File: config.mk
export PLATFORM = ihp-sg13g2
export DESIGN_NAME = bcd_counter_ndigit
export DESIGN_NICKNAME = d
export VERILOG_FILES = /design/src/rtl/bcd_counter_ndigit_pkg.sv /design/src/rtl/bcd_counter_ndigit_digit.sv /design/src/rtl/bcd_counter_ndigit.sv
export SDC_FILE = /design/constraint.sdc
export NUM_CORES = 1
export LEC_CHECK = 0
export CAP_MARGIN = 10
export CORE_MARGIN = 25
export CORE_UTILIZATION = 42
export DETAILED_ROUTE_END_ITERATION = 10
export DONT_BUFFER_PORTS = 1
export GPL_TIMING_DRIVEN = 0
export MAX_ROUTING_LAYER = Metal4
export PLACE_DENSITY = 0.6
export SYNTH_ARGS = -nofsm -noshare
export SYNTH_HDL_FRONTEND = slang
export SYNTH_HIERARCHICAL = 1
export SYNTH_SLANG_ARGS = --single-unit
export TNS_END_PERCENT = 30
File: constraint.sdc
create_clock -name clk -period 1.45 [get_ports clk]
set_input_delay 0.145 -clock clk [delete_from_list [all_inputs] [get_ports clk]]
set_output_delay 0.145 -clock clk [all_outputs]
set_load 0.03 [all_outputs]
File: src/rtl/bcd_counter_ndigit_pkg.sv
// Shared BCD constants and helpers for the multi-digit BCD counter.
package bcd_counter_ndigit_pkg;

   localparam int unsigned DIGIT_W = 4;
   localparam logic [DIGIT_W-1:0] BCD_MAX = 4'd9;
   localparam logic [DIGIT_W-1:0] BCD_MIN = 4'd0;

   // True when the nibble holds a legal decimal digit.
   function automatic logic is_bcd(input logic [DIGIT_W-1:0] nibble);
      return (nibble <= BCD_MAX);
   endfunction

endpackage

File: src/rtl/bcd_counter_ndigit_digit.sv
// One BCD decade: holds a digit 0..9, steps up or down when told, loads a sanitised digit.
module bcd_counter_ndigit_digit
   import bcd_counter_ndigit_pkg::*;
(
   input  logic               clk,
   input  logic               rst,
   input  logic               step,
   input  logic               up_dn,
   input  logic               load,
   input  logic [DIGIT_W-1:0] ld_digit,
   output logic [DIGIT_W-1:0] digit,
   output logic               at_max,
   output logic               at_min
);

   logic [DIGIT_W-1:0] digit_q;
   logic [DIGIT_W-1:0] digit_nxt;

   // Load wins over step; an out-of-range load digit becomes 0.
   always_comb begin
      digit_nxt = digit_q;
      if (load) begin
         digit_nxt = is_bcd(ld_digit) ? ld_digit : BCD_MIN;
      end else if (step) begin
         if (up_dn) begin
            digit_nxt = (digit_q == BCD_MAX) ? BCD_MIN : digit_q + DIGIT_W'(1);
         end else begin
            digit_nxt = (digit_q == BCD_MIN) ? BCD_MAX : digit_q - DIGIT_W'(1);
         end
      end
   end

   always_ff @(posedge clk) begin
      if (rst) begin
         digit_q <= BCD_MIN;
      end else begin
         digit_q <= digit_nxt;
      end
   end

   assign digit  = digit_q;
   assign at_max = (digit_q == BCD_MAX);
   assign at_min = (digit_q == BCD_MIN);

endmodule

File: src/rtl/bcd_counter_ndigit.sv
// N-decade synchronous BCD up/down counter with load, wrap/saturate, carry pulse and terminal count.
module bcd_counter_ndigit
   import bcd_counter_ndigit_pkg::*;
#(
   parameter int unsigned NUM_DIGITS = 4,
   parameter bit          WRAP       = 1'b1
)(
   input  logic                          clk,
   input  logic                          rst,
   input  logic                          en,
   input  logic                          up_dn,
   input  logic                          load,
   input  logic [DIGIT_W*NUM_DIGITS-1:0] load_val,
   output logic [DIGIT_W*NUM_DIGITS-1:0] bcd_out,
   output logic                          carry_out,
   output logic                          tc,
   output logic                          load_err
);

   localparam int unsigned W = DIGIT_W * NUM_DIGITS;

   logic [NUM_DIGITS-1:0] at_max;
   logic [NUM_DIGITS-1:0] at_min;
   logic [NUM_DIGITS-1:0] step;
   logic                  all_max;
   logic                  all_min;
   logic                  limit_hit;
   logic                  count_ok;
   logic                  ld_bad;
   logic                  carry_q;
   logic                  load_err_q;

   assign all_max   = &at_max;
   assign all_min   = &at_min;
   assign limit_hit = up_dn ? all_max : all_min;

   // In saturate mode the counter refuses to step past the limit in the current direction.
   assign count_ok = en & ~load & (WRAP | ~limit_hit);

   genvar gi;
   generate
      for (gi = 0; gi < NUM_DIGITS; gi++) begin : g_digit
         if (gi == 0) begin : g_lsd
            assign step[gi] = count_ok;
         end else begin : g_upper
            assign step[gi] = step[gi-1] & (up_dn ? at_max[gi-1] : at_min[gi-1]);
         end

         bcd_counter_ndigit_digit u_digit (
            .clk      (clk),
            .rst      (rst),
            .step     (step[gi]),
            .up_dn    (up_dn),
            .load     (load),
            .ld_digit (load_val[gi*DIGIT_W +: DIGIT_W]),
            .digit    (bcd_out[gi*DIGIT_W +: DIGIT_W]),
            .at_max   (at_max[gi]),
            .at_min   (at_min[gi])
         );
      end
   endgenerate

   // Any non-decimal nibble in the load word.
   always_comb begin
      ld_bad = 1'b0;
      for (int unsigned i = 0; i < NUM_DIGITS; i++) begin
         if (!is_bcd(load_val[i*DIGIT_W +: DIGIT_W])) begin
            ld_bad = 1'b1;
         end
      end
   end

   // Carry fires on the edge that wraps, so it lines up with the wrapped value.
   always_ff @(posedge clk) begin
      if (rst) begin
         carry_q    <= 1'b0;
         load_err_q <= 1'b0;
      end else begin
         carry_q    <= count_ok & limit_hit;
         load_err_q <= load & ld_bad;
      end
   end

   assign carry_out = carry_q;
   assign load_err  = load_err_q;
   assign tc        = limit_hit;

   logic unused_w;
   assign unused_w = ^W;

endmodule

# == Word-level counts from Yosys, hierarchy flattened ==
# Cells that the tools add are included.
# totals
ff_bits,18
inputBits,21
out_inout_bits,19
elab_cells,71
# classes
addsub,8
n_lt_le_gt_ge,4
n_eq_ne,4
n_mux,32
bitwise,7
reduce_logical,10
# op_table
cell,count
$mux 4,24
$add 4x1->4 const B,4
$eq 4x4->1 const B,4
$le 4x4->1 const B,4
$logic_not 4->1,4
$sub 4x1->4 const B,4
$mux 1,8
$reduce_and 4->1,2
$reduce_bool 2->1,4
$and 1x1->1,6
$not 1->1,1

# == Longest topological paths before layout ==
# Gate-level depths: netlist of the first run.
# depth
depth_word,7
mapped_depth,10
depth_no_buf,9

# == By module ==
# Netlist of the first run, hierarchy kept.
# modules_own_cells
mod,instances,cells_each,area_each_um2,seq_area_each_um2
bcd_counter_ndigit_digit,4,56,778.3,196.0
bcd_counter_ndigit,1,25,315.7,98.0

# == Least setup slack after synthesis of the first run ==
# No wires, ideal clock.
# synth_timing
path_kind,reg2reg
startpoint,register g_digit[0].u_digit.digit_q[0]
endpoint,register g_digit[2].u_digit.digit_q[1]
setup_time_ps,139
arrival_ps,1292
required_ps,1311
path_slack_ps,19
path_stages_with_launch,9
path_buffers,1
synth_period_minus_slack_ps,1431
cell_sequence,dfrbpq_1 > buf_16 > nor4_1 > mux2_2 > nand2_1 > nor2_1 > nor2b_1 > nand2b_1 > a221oi_1
# synth_via
elab_chain_len,5
elab_cells_between_ends,6
classes_between,eq/ne: 1; mux: 1; bitwise: 2; reduce/logical: 2
# synth_rtl
item,line,source
from (decl),bcd_counter_ndigit_digit.sv:16,logic [DIGIT_W-1:0] digit_q;
from (signal assigned),bcd_counter_ndigit_digit.sv:37,digit_q <= digit_nxt;
$logic_not 4->1,bcd_counter_ndigit_digit.sv:43,assign at_min = (digit_q == BCD_MIN);
named net at_min[0],bcd_counter_ndigit.sv:23,logic [NUM_DIGITS-1:0] at_min;
$mux 1,bcd_counter_ndigit.sv:46,assign step[gi] = step[gi-1] & (up_dn ? at_max[gi-1] : at_min[gi-1]);
$and 1x1->1 (2 in a row),bcd_counter_ndigit.sv:46,
named net step[2],bcd_counter_ndigit.sv:24,logic [NUM_DIGITS-1:0] step;
$reduce_bool 2->1 (no source line),n/a,
to (signal assigned),bcd_counter_ndigit_digit.sv:37,
to (decl),bcd_counter_ndigit_digit.sv:16,
# The timed path passes the listed nets, and every way through them passes these cells.
# A chain may end at the register's enable or synchronous reset.

# == Worst setup path after layout of the first run ==
# layout_timing
startpoint,register g_digit[0].u_digit.digit_q[0]
endpoint,register g_digit[3].u_digit.digit_q[1]
# layout_via
elab_chain_len,6
elab_cells_between_ends,7
classes_between,eq/ne: 1; mux: 1; bitwise: 3; reduce/logical: 2
# layout_rtl
item,line,source
$eq 4x4->1,bcd_counter_ndigit_digit.sv:42,assign at_max = (digit_q == BCD_MAX);
named net at_max[0],bcd_counter_ndigit.sv:22,logic [NUM_DIGITS-1:0] at_max;
$mux 1,bcd_counter_ndigit.sv:46,
$and 1x1->1 (3 in a row),bcd_counter_ndigit.sv:46,
named net step[3],bcd_counter_ndigit.sv:24,
$reduce_bool 2->1 (no source line),n/a,
to (signal assigned),bcd_counter_ndigit_digit.sv:37,
to (decl),bcd_counter_ndigit_digit.sv:16,
# The timed path passes the listed nets, and every way through them passes these cells.

==> impl_metrics.env, run 1 <==
export IMPL_run_status="finished, final reports clean"
export IMPL_synthCells=249
export IMPL_cts_max_path_buffers=2
export IMPL_drt_iter0_drc=170
export IMPL_leakage_uw=0.2595
export IMPL_synth_area_um2=3429
export IMPL_gp_congestion=0.6561
export IMPL_min_period_over_period_pct=98.88
export IMPL_hpwl_um=5292
export IMPL_power_uw=1320
export IMPL_die_w_um=140.4
export IMPL_areaGrowthSynthToFinish_pct=16.93
export IMPL_grt_pass1_vias=1774
export IMPL_yosys_warnings=7
export IMPL_fin_nets=321
export IMPL_cts_tree="done"
export IMPL_clockRootBuffer="buf_4"
export IMPL_setup_viol=0
export IMPL_overflow=0
export IMPL_routed_wl_um=7159
export IMPL_fin_crit_ns=1.434
export IMPL_routed_wl_metal4_um=55
export IMPL_wl_metal2_um=3599
export IMPL_critPathMaxFanout=8
export IMPL_setup_tns_ns=0
export IMPL_finalHoldViolCount=0
export IMPL_n_tap_cell=0
export IMPL_drive_gt1_share_pct=19.00
export IMPL_drv_cap=0
export IMPL_die_area_um2=19700
export IMPL_drt_first_pass_iters=4
export IMPL_grt_pass1_wl_um=10990
export IMPL_initial_core_util_pct=43.94
export IMPL_min_path_type="in2reg"
export IMPL_die_h_um=140.4
export IMPL_yosysSeqAreaShare_pct=25.72
export IMPL_core_um2=7804
export IMPL_cpPeakStageDelay_ns=0.26
export IMPL_skew_ns=0.003874
export IMPL_antenna_found_initial=0
export IMPL_irDropWorstVdd_mv=2.583
export IMPL_cp_start_kind="register"
export IMPL_clock_sinks=18
export IMPL_crit_chain="buf_16, buf_4, and3_1, mux2_2, nand2_2, nor2_2, nor2b_2, nand2b_1, a221oi_1"
export IMPL_syn_mean_instance_area_um2=13.77
export IMPL_wl_metal3_um=3504
export IMPL_clock_latency_ns=0.19
export IMPL_cp_data_required_time_ns=1.49
export IMPL_worstSetupEndpointType="register"
export IMPL_path_clk_slew_ns=0.04
export IMPL_drv_fanout=0
export IMPL_cts_buffers=5
export IMPL_drcViolationCount=0
export IMPL_rsz0062_at_grt="true"
export IMPL_wl_per_cell_um=23.86
export IMPL_route_antenna_remaining_nets=0
export IMPL_vias_per_cell=6.090
export IMPL_layout_common_cells="33 x nand2b_1, 24 x buf_1, 20 x a21oi_1"
export IMPL_htree_num_levels=2
export IMPL_diodes=0
export IMPL_fin_util_pct=51.38
export IMPL_num_vias=1827
export IMPL_track_usage_pct=6.799
export IMPL_crit_type="reg2reg"
export IMPL_portBuffers=0
export IMPL_slew_headroom_pct=88.15
export IMPL_power_density_nw_per_um2=329.1
export IMPL_crit_path_top_delay_cell="dfrbpq_2"
export IMPL_row_count=23
export IMPL_dpl_instance_area_um2=3647
export IMPL_final_common_cell="nand2b_1"
export IMPL_grt_max_degree=32
export IMPL_tightestPinTransition_ns=0.2972
export IMPL_synthDistinctLibCells=28
export IMPL_worstPathArrival_ns=1.47
export IMPL_ys_seq_elements=18
export IMPL_slew_violations=0
export IMPL_stdcell_area_um2=4010
export IMPL_ios=40
export IMPL_fmax_mhz=697.4
power by group:
part | internal, uW | switching [uW] | total [uW]
logic | 176 | 125 | 302
clock network | 131 | 124 | 255
registers | 709 | 53.6 | 763
total | 1020 | 303 | 1320
path summary, 6_finish.rpt:
path                                                  from                                       end  slack (ns)  cells after the start
setup / recovery  g_digit[0].u_digit/digit[0]$_SDFFE_PP0P_  g_digit[3].u_digit/digit[1]$_SDFFE_PP0P_        0.02                      9
hold / removal                                         rst  g_digit[0].u_digit/digit[0]$_SDFFE_PP0P_       0.008                      1
setup reg to reg  g_digit[0].u_digit/digit[0]$_SDFFE_PP0P_  g_digit[3].u_digit/digit[1]$_SDFFE_PP0P_        0.02                      9
hold reg to reg   g_digit[2].u_digit/digit[1]$_SDFFE_PP0P_  g_digit[2].u_digit/digit[1]$_SDFFE_PP0P_        0.51                      3
registers in the layout (all words and copies together), names as in the netlist:
register               flops
g_digit.u_digit/digit     16
carry_out                  1
load_err                   1
cells in the mapped netlist, drive strengths merged:
| library cell | number | share of area, % |
|---|---|---|
| a21o | 4 | 1.5 |
| a21oi | 21 | 5.6 |
| a221oi | 12 | 5.1 |
| a22oi | 5 | 1.6 |
| and2 | 14 | 3.8 |
| and3 | 4 | 1.5 |
| buf | 16 | 12 |
| dfrbpq | 18 | 26 |
| inv | 5 | 0.79 |
| mux2 | 5 | 2.9 |
| nand2 | 10 | 2.1 |
| nand2b | 33 | 8.7 |
| nand3 | 8 | 2.1 |
| nand3b | 12 | 4.4 |
| nand4 | 7 | 2.2 |
| nor2 | 15 | 3.2 |
| nor2b | 11 | 3.0 |
| nor3 | 8 | 2.1 |
| nor4 | 4 | 1.3 |
| o21ai | 16 | 4.2 |
| or2 | 8 | 2.1 |
| or4 | 4 | 1.7 |
| tiehi | 5 | 1.1 |
| xor2 | 4 | 1.7 |
worst max-delay path: cells and delay by family, from the launching register on:
kind                   cells  cell delay, ns
AO/OA/AOI/OAI              1            0.15
multiplexers               1            0.11
buffers and inverters      2            0.21
AND/OR/NAND/NOR            5            0.55
flip-flops                 1            0.26
metal layers:
metal   vias to the layer above  global-route usage (%)  part of all wire [%]
Metal1                      979                       -                     -
Metal2                      833                   11.21                    50
Metal3                       15                   8.595                    49
Metal4                        0                 0.04708                  0.77
Metal5                        -                       -                     0
cell families (layout without fill, tap and decap cells):
| family | after synthesis | count (layout) | share of synthesized area, % |
|---|---|---|---|
| AO/OA/AOI/OAI | 58 | 58 | 17.93 |
| XOR/XNOR | 4 | 4 | 1.693 |
| buffers and inverters | 21 | 59 | 12.43 |
| flip-flops | 18 | 18 | 25.72 |
| multiplexers | 5 | 5 | 2.910 |
| other | 5 | 18 | 1.058 |
| AND/OR/NAND/NOR | 138 | 138 | 38.26 |
what timing repair did:
action,in CTS,in global routing
hold buffers,0,0
setup buffers,7,7
setup endpoints to repair,13,12
pin swaps,3,7
resized for setup,27,13
per-stage QoR:
stage	hold slack [ns]	worst slack (ns)	std cells
6_report	0.007655	0.01618	300
3_3_place_gp	0.2113	-0.2307	262
5_1_grt	0.003064	-0.1014	300
3_5_place_dp	0.2104	-0.4035	279
2_1_floorplan	0.1977	0.01932	262
4_1_cts	0.005934	0.0008600	293
layout make-up:
class	instances	area (um2)
flip-flops and latches	18	898.1
clock inverters	2	10.89
clock buffers	5	72.58
plain buffers	16	399.2
multi-input cells	205	2152
fillers	479	3794
tie cells	18	130.6
repair buffers	31	317.5
inverters	5	29.03
Power figures use the tool's default switching activity.
==> run 2, diff against run 1 <==
--- a/config.mk
+++ b/config.mk
@@ -6,6 +6,7 @@
 export NUM_CORES = 1
 export LEC_CHECK = 0
 export CAP_MARGIN = 10
+export CORE_ASPECT_RATIO = 0.9
 export CORE_MARGIN = 25
 export CORE_UTILIZATION = 42
 export DETAILED_ROUTE_END_ITERATION = 10
==> run 2 against run 1 <==
Against the previous run:
- the flow now finishes with violations (negative setup slack)
- register-to-register slack got worse by 0.02 ns
- global-route usage up 0.25 points
- design area grew 1.4%
- wire length is 0.78% higher
- via count rose by 0.44%
- critical endpoint is now g_digit[2].u_digit/digit[3]$_SDFFE_PP0P_
==> impl_metrics.env, run 2 (synthesis gave the netlist of run 1 again) <==
export IMPL_portBuffers=0
export IMPL_final_common_cell="nand2b_1"
export IMPL_grt_pass1_vias=1838
export IMPL_leakage_uw=0.2613
export IMPL_htree_num_levels=2
export IMPL_die_w_um=145.2
export IMPL_grt_pass1_wl_um=11420
export IMPL_irDropWorstVdd_mv=3.947
export IMPL_die_area_um2=19710
export IMPL_worstSetupEndpointType="register"
export IMPL_rsz0062_at_grt="true"
export IMPL_min_path_type="in2reg"
export IMPL_drcViolationCount=0
export IMPL_vias_per_cell=6.076
export IMPL_slew_headroom_pct=88.19
export IMPL_fin_crit_ns=1.452
export IMPL_finalHoldViolCount=0
export IMPL_die_h_um=135.7
export IMPL_r2r_cells=11
export IMPL_route_antenna_remaining_nets=0
export IMPL_initial_core_util_pct=43.61
export IMPL_worstPathArrival_ns=1.49
export IMPL_cpPeakStageDelay_ns=0.25
export IMPL_layout_common_cells="33 x nand2b_1, 27 x buf_1, 20 x a21oi_1"
export IMPL_cp_start_kind="register"
export IMPL_gp_congestion=0.6307
export IMPL_clockRootBuffer="buf_4"
export IMPL_areaGrowthSynthToFinish_pct=18.52
export IMPL_crit_path_top_delay_cell="dfrbpq_2"
export IMPL_cts_buffers=5
export IMPL_track_usage_pct=7.051
export IMPL_cts_max_path_buffers=2
export IMPL_power_uw=1330
export IMPL_drv_cap=0
export IMPL_hpwl_um=5356
export IMPL_routed_wl_um=7215
export IMPL_path_buf_inv=3
export IMPL_row_count=22
export IMPL_dpl_instance_area_um2=3647
export IMPL_crit_chain="buf_8, buf_16, nor2_2, and3_1, mux2_2, nand2_2, nor2_2, buf_1, nor3_1, or2_1, a221oi_1"
export IMPL_wl_metal2_um=3885
export IMPL_drt_iter0_drc=139
export IMPL_drive_gt1_share_pct=19.21
export IMPL_slew_violations=0
export IMPL_largest_reg_flops=16
export IMPL_drt_first_pass_iters=4
export IMPL_routed_wl_metal4_um=123
export IMPL_cts_tree="done"
export IMPL_path_depth=11
export IMPL_ios=40
export IMPL_cp_data_required_time_ns=1.49
export IMPL_crit_top_cell="nor2_2"
export IMPL_timing_final_ws_setup_ns=-0.001819
export IMPL_n_tap_cell=0
export IMPL_antenna_found_initial=0
export IMPL_skew_ns=0.004525
export IMPL_hold_path_depth=1
export IMPL_overflow=0
export IMPL_holdWs_ns=0.007588
export IMPL_violations="negative setup slack"
export IMPL_fmax_mhz=688.8
export IMPL_diodes=0
export IMPL_run_status="finished, violations left"
export IMPL_path_clk_slew_ns=0.04
export IMPL_drv_fanout=0
export IMPL_wl_metal3_um=3206
export IMPL_setup_viol=1
export IMPL_wl_per_cell_um=23.89
export IMPL_clock_latency_ns=0.19
export IMPL_clock_sinks=18
export IMPL_fillCellCount=479
export IMPL_multi_input_area_um2=2148
export IMPL_num_vias=1835
export IMPL_crit_type="reg2reg"
export IMPL_critPathMaxFanout=7
export IMPL_power_density_nw_per_um2=327.3
export IMPL_core_um2=7864
export IMPL_dp_cells=279
export IMPL_min_period_over_period_pct=100.1
export IMPL_stdcell_area_um2=4064
export IMPL_fin_cells=302
export IMPL_register_area_um2=903.6
export IMPL_cpLargestDelayFamily="simple AND/OR/NAND/NOR gates"
export IMPL_fin_nets=323
export IMPL_tightestPinTransition_ns=0.2961
export IMPL_grt_max_degree=32
==> run 2: changes by cell type in the layout (fill, tap and decap cells not counted), moves of 2 or more <==
cell	previous run	this run
buf_4	9	7
buf_1	24	27
dfrbpq_1	9	6
dfrbpq_2	9	12
==> run 2: power breakdown <==
part	switching [uW]	total, uW	internal (uW)
clock network	127	258	131
logic	125	308	182
registers	53.7	764	711
total	306	1330	1020
==> run 2: routing by layer <==
metal / track usage (%) / part of all wire [%]
Metal2: 12.98 / 54
Metal3: 7.875 / 44
Metal4: 0 / 1.7
Metal5: - / 0
==> run 2: worst paths after layout <==
check / startpoint / end / slack (ns)
setup reg to reg: g_digit[0].u_digit/digit[2]$_SDFFE_PP0P_ / g_digit[2].u_digit/digit[3]$_SDFFE_PP0P_ / -0.002
hold / removal: rst / g_digit[1].u_digit/digit[0]$_SDFFE_PP0P_ / 0.008
setup / recovery: g_digit[0].u_digit/digit[2]$_SDFFE_PP0P_ / g_digit[2].u_digit/digit[3]$_SDFFE_PP0P_ / -0.002
hold reg to reg: g_digit[1].u_digit/digit[0]$_SDFFE_PP0P_ / g_digit[1].u_digit/digit[2]$_SDFFE_PP0P_ / 0.51
==> run 2: layout make-up <==
type,count,share of cell area (%)
clock inverter,2,0.2679
sequential,18,22.23
timing repair buffer,33,9.107
multi-input combinational,205,52.86
inverter,5,0.7143
clock buffer,5,1.786
buffer,16,9.821
tie,18,3.214
==> run 2: repair_timing <==
| item | 4_1_cts | 5_1_grt |
|---|---|---|
| gates resized for setup | 27 | 17 |
| endpoints found under the setup margin | 13 | 10 |
| hold buffers | 0 | 0 |
| setup buffers | 9 | 7 |
| pin swaps | 4 | 10 |
==> run 2: through the flow <==
step | worst slack [ns] | TNS (ns) | utilization [%]
floorplan | 0.01932 | 0 | -
global placement | -0.2196 | -1.446 | 44.81
detailed placement | -0.3943 | -3.399 | 46.38
CTS | 0.001876 | 0 | 49.52
global route | -0.08771 | -0.4433 | 51.68
finish | -0.001819 | -0.001819 | 51.68
==> run 3, diff against run 2 <==
--- a/config.mk
+++ b/config.mk
@@ -5,6 +5,7 @@
 export SDC_FILE = /design/constraint.sdc
 export NUM_CORES = 1
 export LEC_CHECK = 0
+export ABC_AREA = 1
 export CAP_MARGIN = 10
 export CORE_ASPECT_RATIO = 0.9
 export CORE_MARGIN = 25
@@ -14,6 +15,7 @@
 export GPL_TIMING_DRIVEN = 0
 export MAX_ROUTING_LAYER = Metal4
 export PLACE_DENSITY = 0.6
+export REMOVE_ABC_BUFFERS = 1
 export SYNTH_ARGS = -nofsm -noshare
 export SYNTH_HDL_FRONTEND = slang
 export SYNTH_HIERARCHICAL = 1
==> run 3 against run 2 <==
Against the previous run:
- the flow now finishes without violations
- sequential cell count did not move
- sequential share of layout area rose by 5.2 points
- hold slack gained 0.049 ns
- synthesized cell count up 13%
- utilization fell by 2.4 points
- design area is 19% lower
- synthesized area is 13% lower
- non-clock buffer count is 42 lower
==> impl_metrics.env, run 3 <==
export IMPL_dpl_instance_area_um2=3094
export IMPL_initial_core_util_pct=44.92
export IMPL_syn_mean_instance_area_um2=10.67
export IMPL_n_tap_cell=0
export IMPL_synthCells=281
export IMPL_yosysSeqAreaShare_pct=29.40
export IMPL_slew_headroom_pct=89.56
export IMPL_htree_num_levels=2
export IMPL_finalHoldViolCount=0
export IMPL_track_usage_pct=6.637
export IMPL_yosys_warnings=7
export IMPL_ys_seq_elements=18
export IMPL_synth_top_area_share_pct=29.40
export IMPL_synthDistinctLibCells=19
export IMPL_synth_area_um2=2999
export IMPL_min_period_over_period_pct=91.54
export IMPL_cp_data_required_time_ns=1.31
export IMPL_skew_ns=0.007073
export IMPL_drive_gt1_share_pct=14.94
export IMPL_timing_final_ws_setup_ns=0.1227
export IMPL_final_common_cell="a21oi_1"
export IMPL_synth_ff_type="dfrbpq_1"
export IMPL_hpwl_um=5017
export IMPL_critPathMaxFanout=7
export IMPL_overflow=0
export IMPL_gp_congestion=0.6198
export IMPL_yosysMostFrequentCell="a21oi_1"
export IMPL_cp_start_kind="register"
export IMPL_grt_pass1_vias=1663
export IMPL_grt_max_degree=19
export IMPL_ios=40
export IMPL_drv_cap=0
export IMPL_drv_fanout=0
export IMPL_power_density_nw_per_um2=391.3
export IMPL_drcViolationCount=0
export IMPL_clock_sinks=18
export IMPL_grtUsagemetal3_pct=7.749
export IMPL_drt_iter0_drc=112
export IMPL_grt_use_metal2_pct=11.86
export IMPL_setup_tns_ns=0
export IMPL_num_vias=1711
export IMPL_run_status="finished, final reports clean"
export IMPL_largest_reg_flops=16
export IMPL_wl_per_cell_um=20.65
export IMPL_die_h_um=130.2
export IMPL_top_usage_layer="Metal2"
export IMPL_antenna_found_initial=0
export IMPL_rsz0062_at_grt="true"
export IMPL_die_area_um2=18100
export IMPL_layout_common_cells="49 x a21oi_1, 42 x nor2_1, 36 x inv_1"
export IMPL_use_metal4_pct=0
export IMPL_fillCellCount=455
export IMPL_synth_top_area_cell="dfrbpq_1"
export IMPL_row_count=20
export IMPL_clockRootBuffer="buf_4"
export IMPL_drt_first_pass_iters=4
export IMPL_place_ws_ns=-0.01009
export IMPL_crit_type="reg2out"
export IMPL_synth_area_top_cells="dfrbpq_1 29%, a21oi_1 15%, nor2_1 11%"
export IMPL_fin_crit_ns=1.327
export IMPL_fmax_mhz=753.4
export IMPL_stdcell_area_um2=3291
export IMPL_worstPathArrival_ns=1.18
export IMPL_slew_violations=0
export IMPL_leakage_uw=0.2157
export IMPL_irDropWorstVdd_mv=5.790
export IMPL_grt_pass1_wl_um=9993
export IMPL_worstSetupEndpointType="output pin"
export IMPL_portBuffers=0
export IMPL_setup_viol=0
export IMPL_synth_common_cells="50 x a21oi_1, 46 x nor2_1, 36 x inv_1"
export IMPL_core_um2=6677
export IMPL_routed_wl_um=6359
export IMPL_areaGrowthSynthToFinish_pct=9.740
export IMPL_vias_per_cell=5.555
export IMPL_route_antenna_remaining_nets=0
export IMPL_cts_tree="done"
export IMPL_min_path_type="in2reg"
export IMPL_die_w_um=139.1
export IMPL_cts_buffers=5
export IMPL_clock_latency_ns=0.19
export IMPL_fin_nets=329
export IMPL_power_uw=1288
export IMPL_tightestPinTransition_ns=0.2617
export IMPL_cts_max_path_buffers=2
export IMPL_path_clk_slew_ns=0.04
export IMPL_fin_util_pct=49.29
export IMPL_diodes=0
-- run 3: cells by family (layout without fill, tap and decap cells) --
family / Yosys count / count (layout) / synth area share (%)
AND/OR/NAND/NOR: 136 / 136 / 37.08
AO/OA/AOI/OAI: 74 / 74 / 22.38
buffers and inverters: 48 / 62 / 9.921
flip-flops: 18 / 18 / 29.40
other: 5 / 18 / 1.210
-- run 3: path summary, 6_finish.rpt --
| check | endpoint | slack [ns] | start | depth (start not counted) |
|---|---|---|---|---|
| min | load_err$_SDFF_PP0_ | 0.06 | load | 2 |
| max | tc | 0.12 | g_digit[2].u_digit/digit[0]$_SDFFE_PP0P_ | 7 |
| max reg2reg | g_digit[3].u_digit/digit[3]$_SDFFE_PP0P_ | 0.15 | g_digit[0].u_digit/digit[3]$_SDFFE_PP0P_ | 10 |
| min reg2reg | g_digit[2].u_digit/digit[0]$_SDFFE_PP0P_ | 0.41 | g_digit[2].u_digit/digit[0]$_SDFFE_PP0P_ | 2 |
-- run 3: timing repair --
action,CTS,global route
hold buffers,1,1
setup buffers,0,5
endpoints found under the setup margin,7,13
gates resized for setup,3,16
pin swaps,0,5
hold endpoints to repair,1,3
-- run 3: final cells by class --
cell class / count / area (um2) / area share, %
Timing Repair Buffer: 7 / 68.95 / 2.095
Sequential cell: 18 / 903.6 / 27.45
Inverter: 48 / 301.2 / 9.151
Clock buffer: 5 / 72.58 / 2.205
Tie cell: 18 / 130.6 / 3.969
Multi-Input combinational cell: 210 / 1804 / 54.80
Clock inverter: 2 / 10.89 / 0.3308
-- run 3: power by group --
part           switching (uW)  internal, uW
Combinational             135          96.4
Clock                     126           131
Sequential               77.5           721
Total                     339           949
-- run 3: routing by layer --
layer / share of wire, % / wire length (um)
Metal2: 54 / 3405
Metal3: 45 / 2831
Metal4: 1.9 / 122
Metal5: 0 / 0
-- run 3: stage by stage --
step | cells | hold slack [ns]
6_report | 308 | 0.05689
5_1_grt | 308 | 0.05420
4_1_cts | 302 | 0.0009379
3_5_place_dp | 294 | 0.2076
3_3_place_gp | 294 | 0.2064
2_1_floorplan | 294 | 0.1977
-- run 3: critical path: stages, from the launching register on --
cell      delay (ns)
dfrbpq_2        0.26
nor2_2          0.13
nand3_1         0.11
inv_1           0.05
nor2b_1         0.13
nor2b_1         0.12
nor2_1          0.05
inv_1           0.14
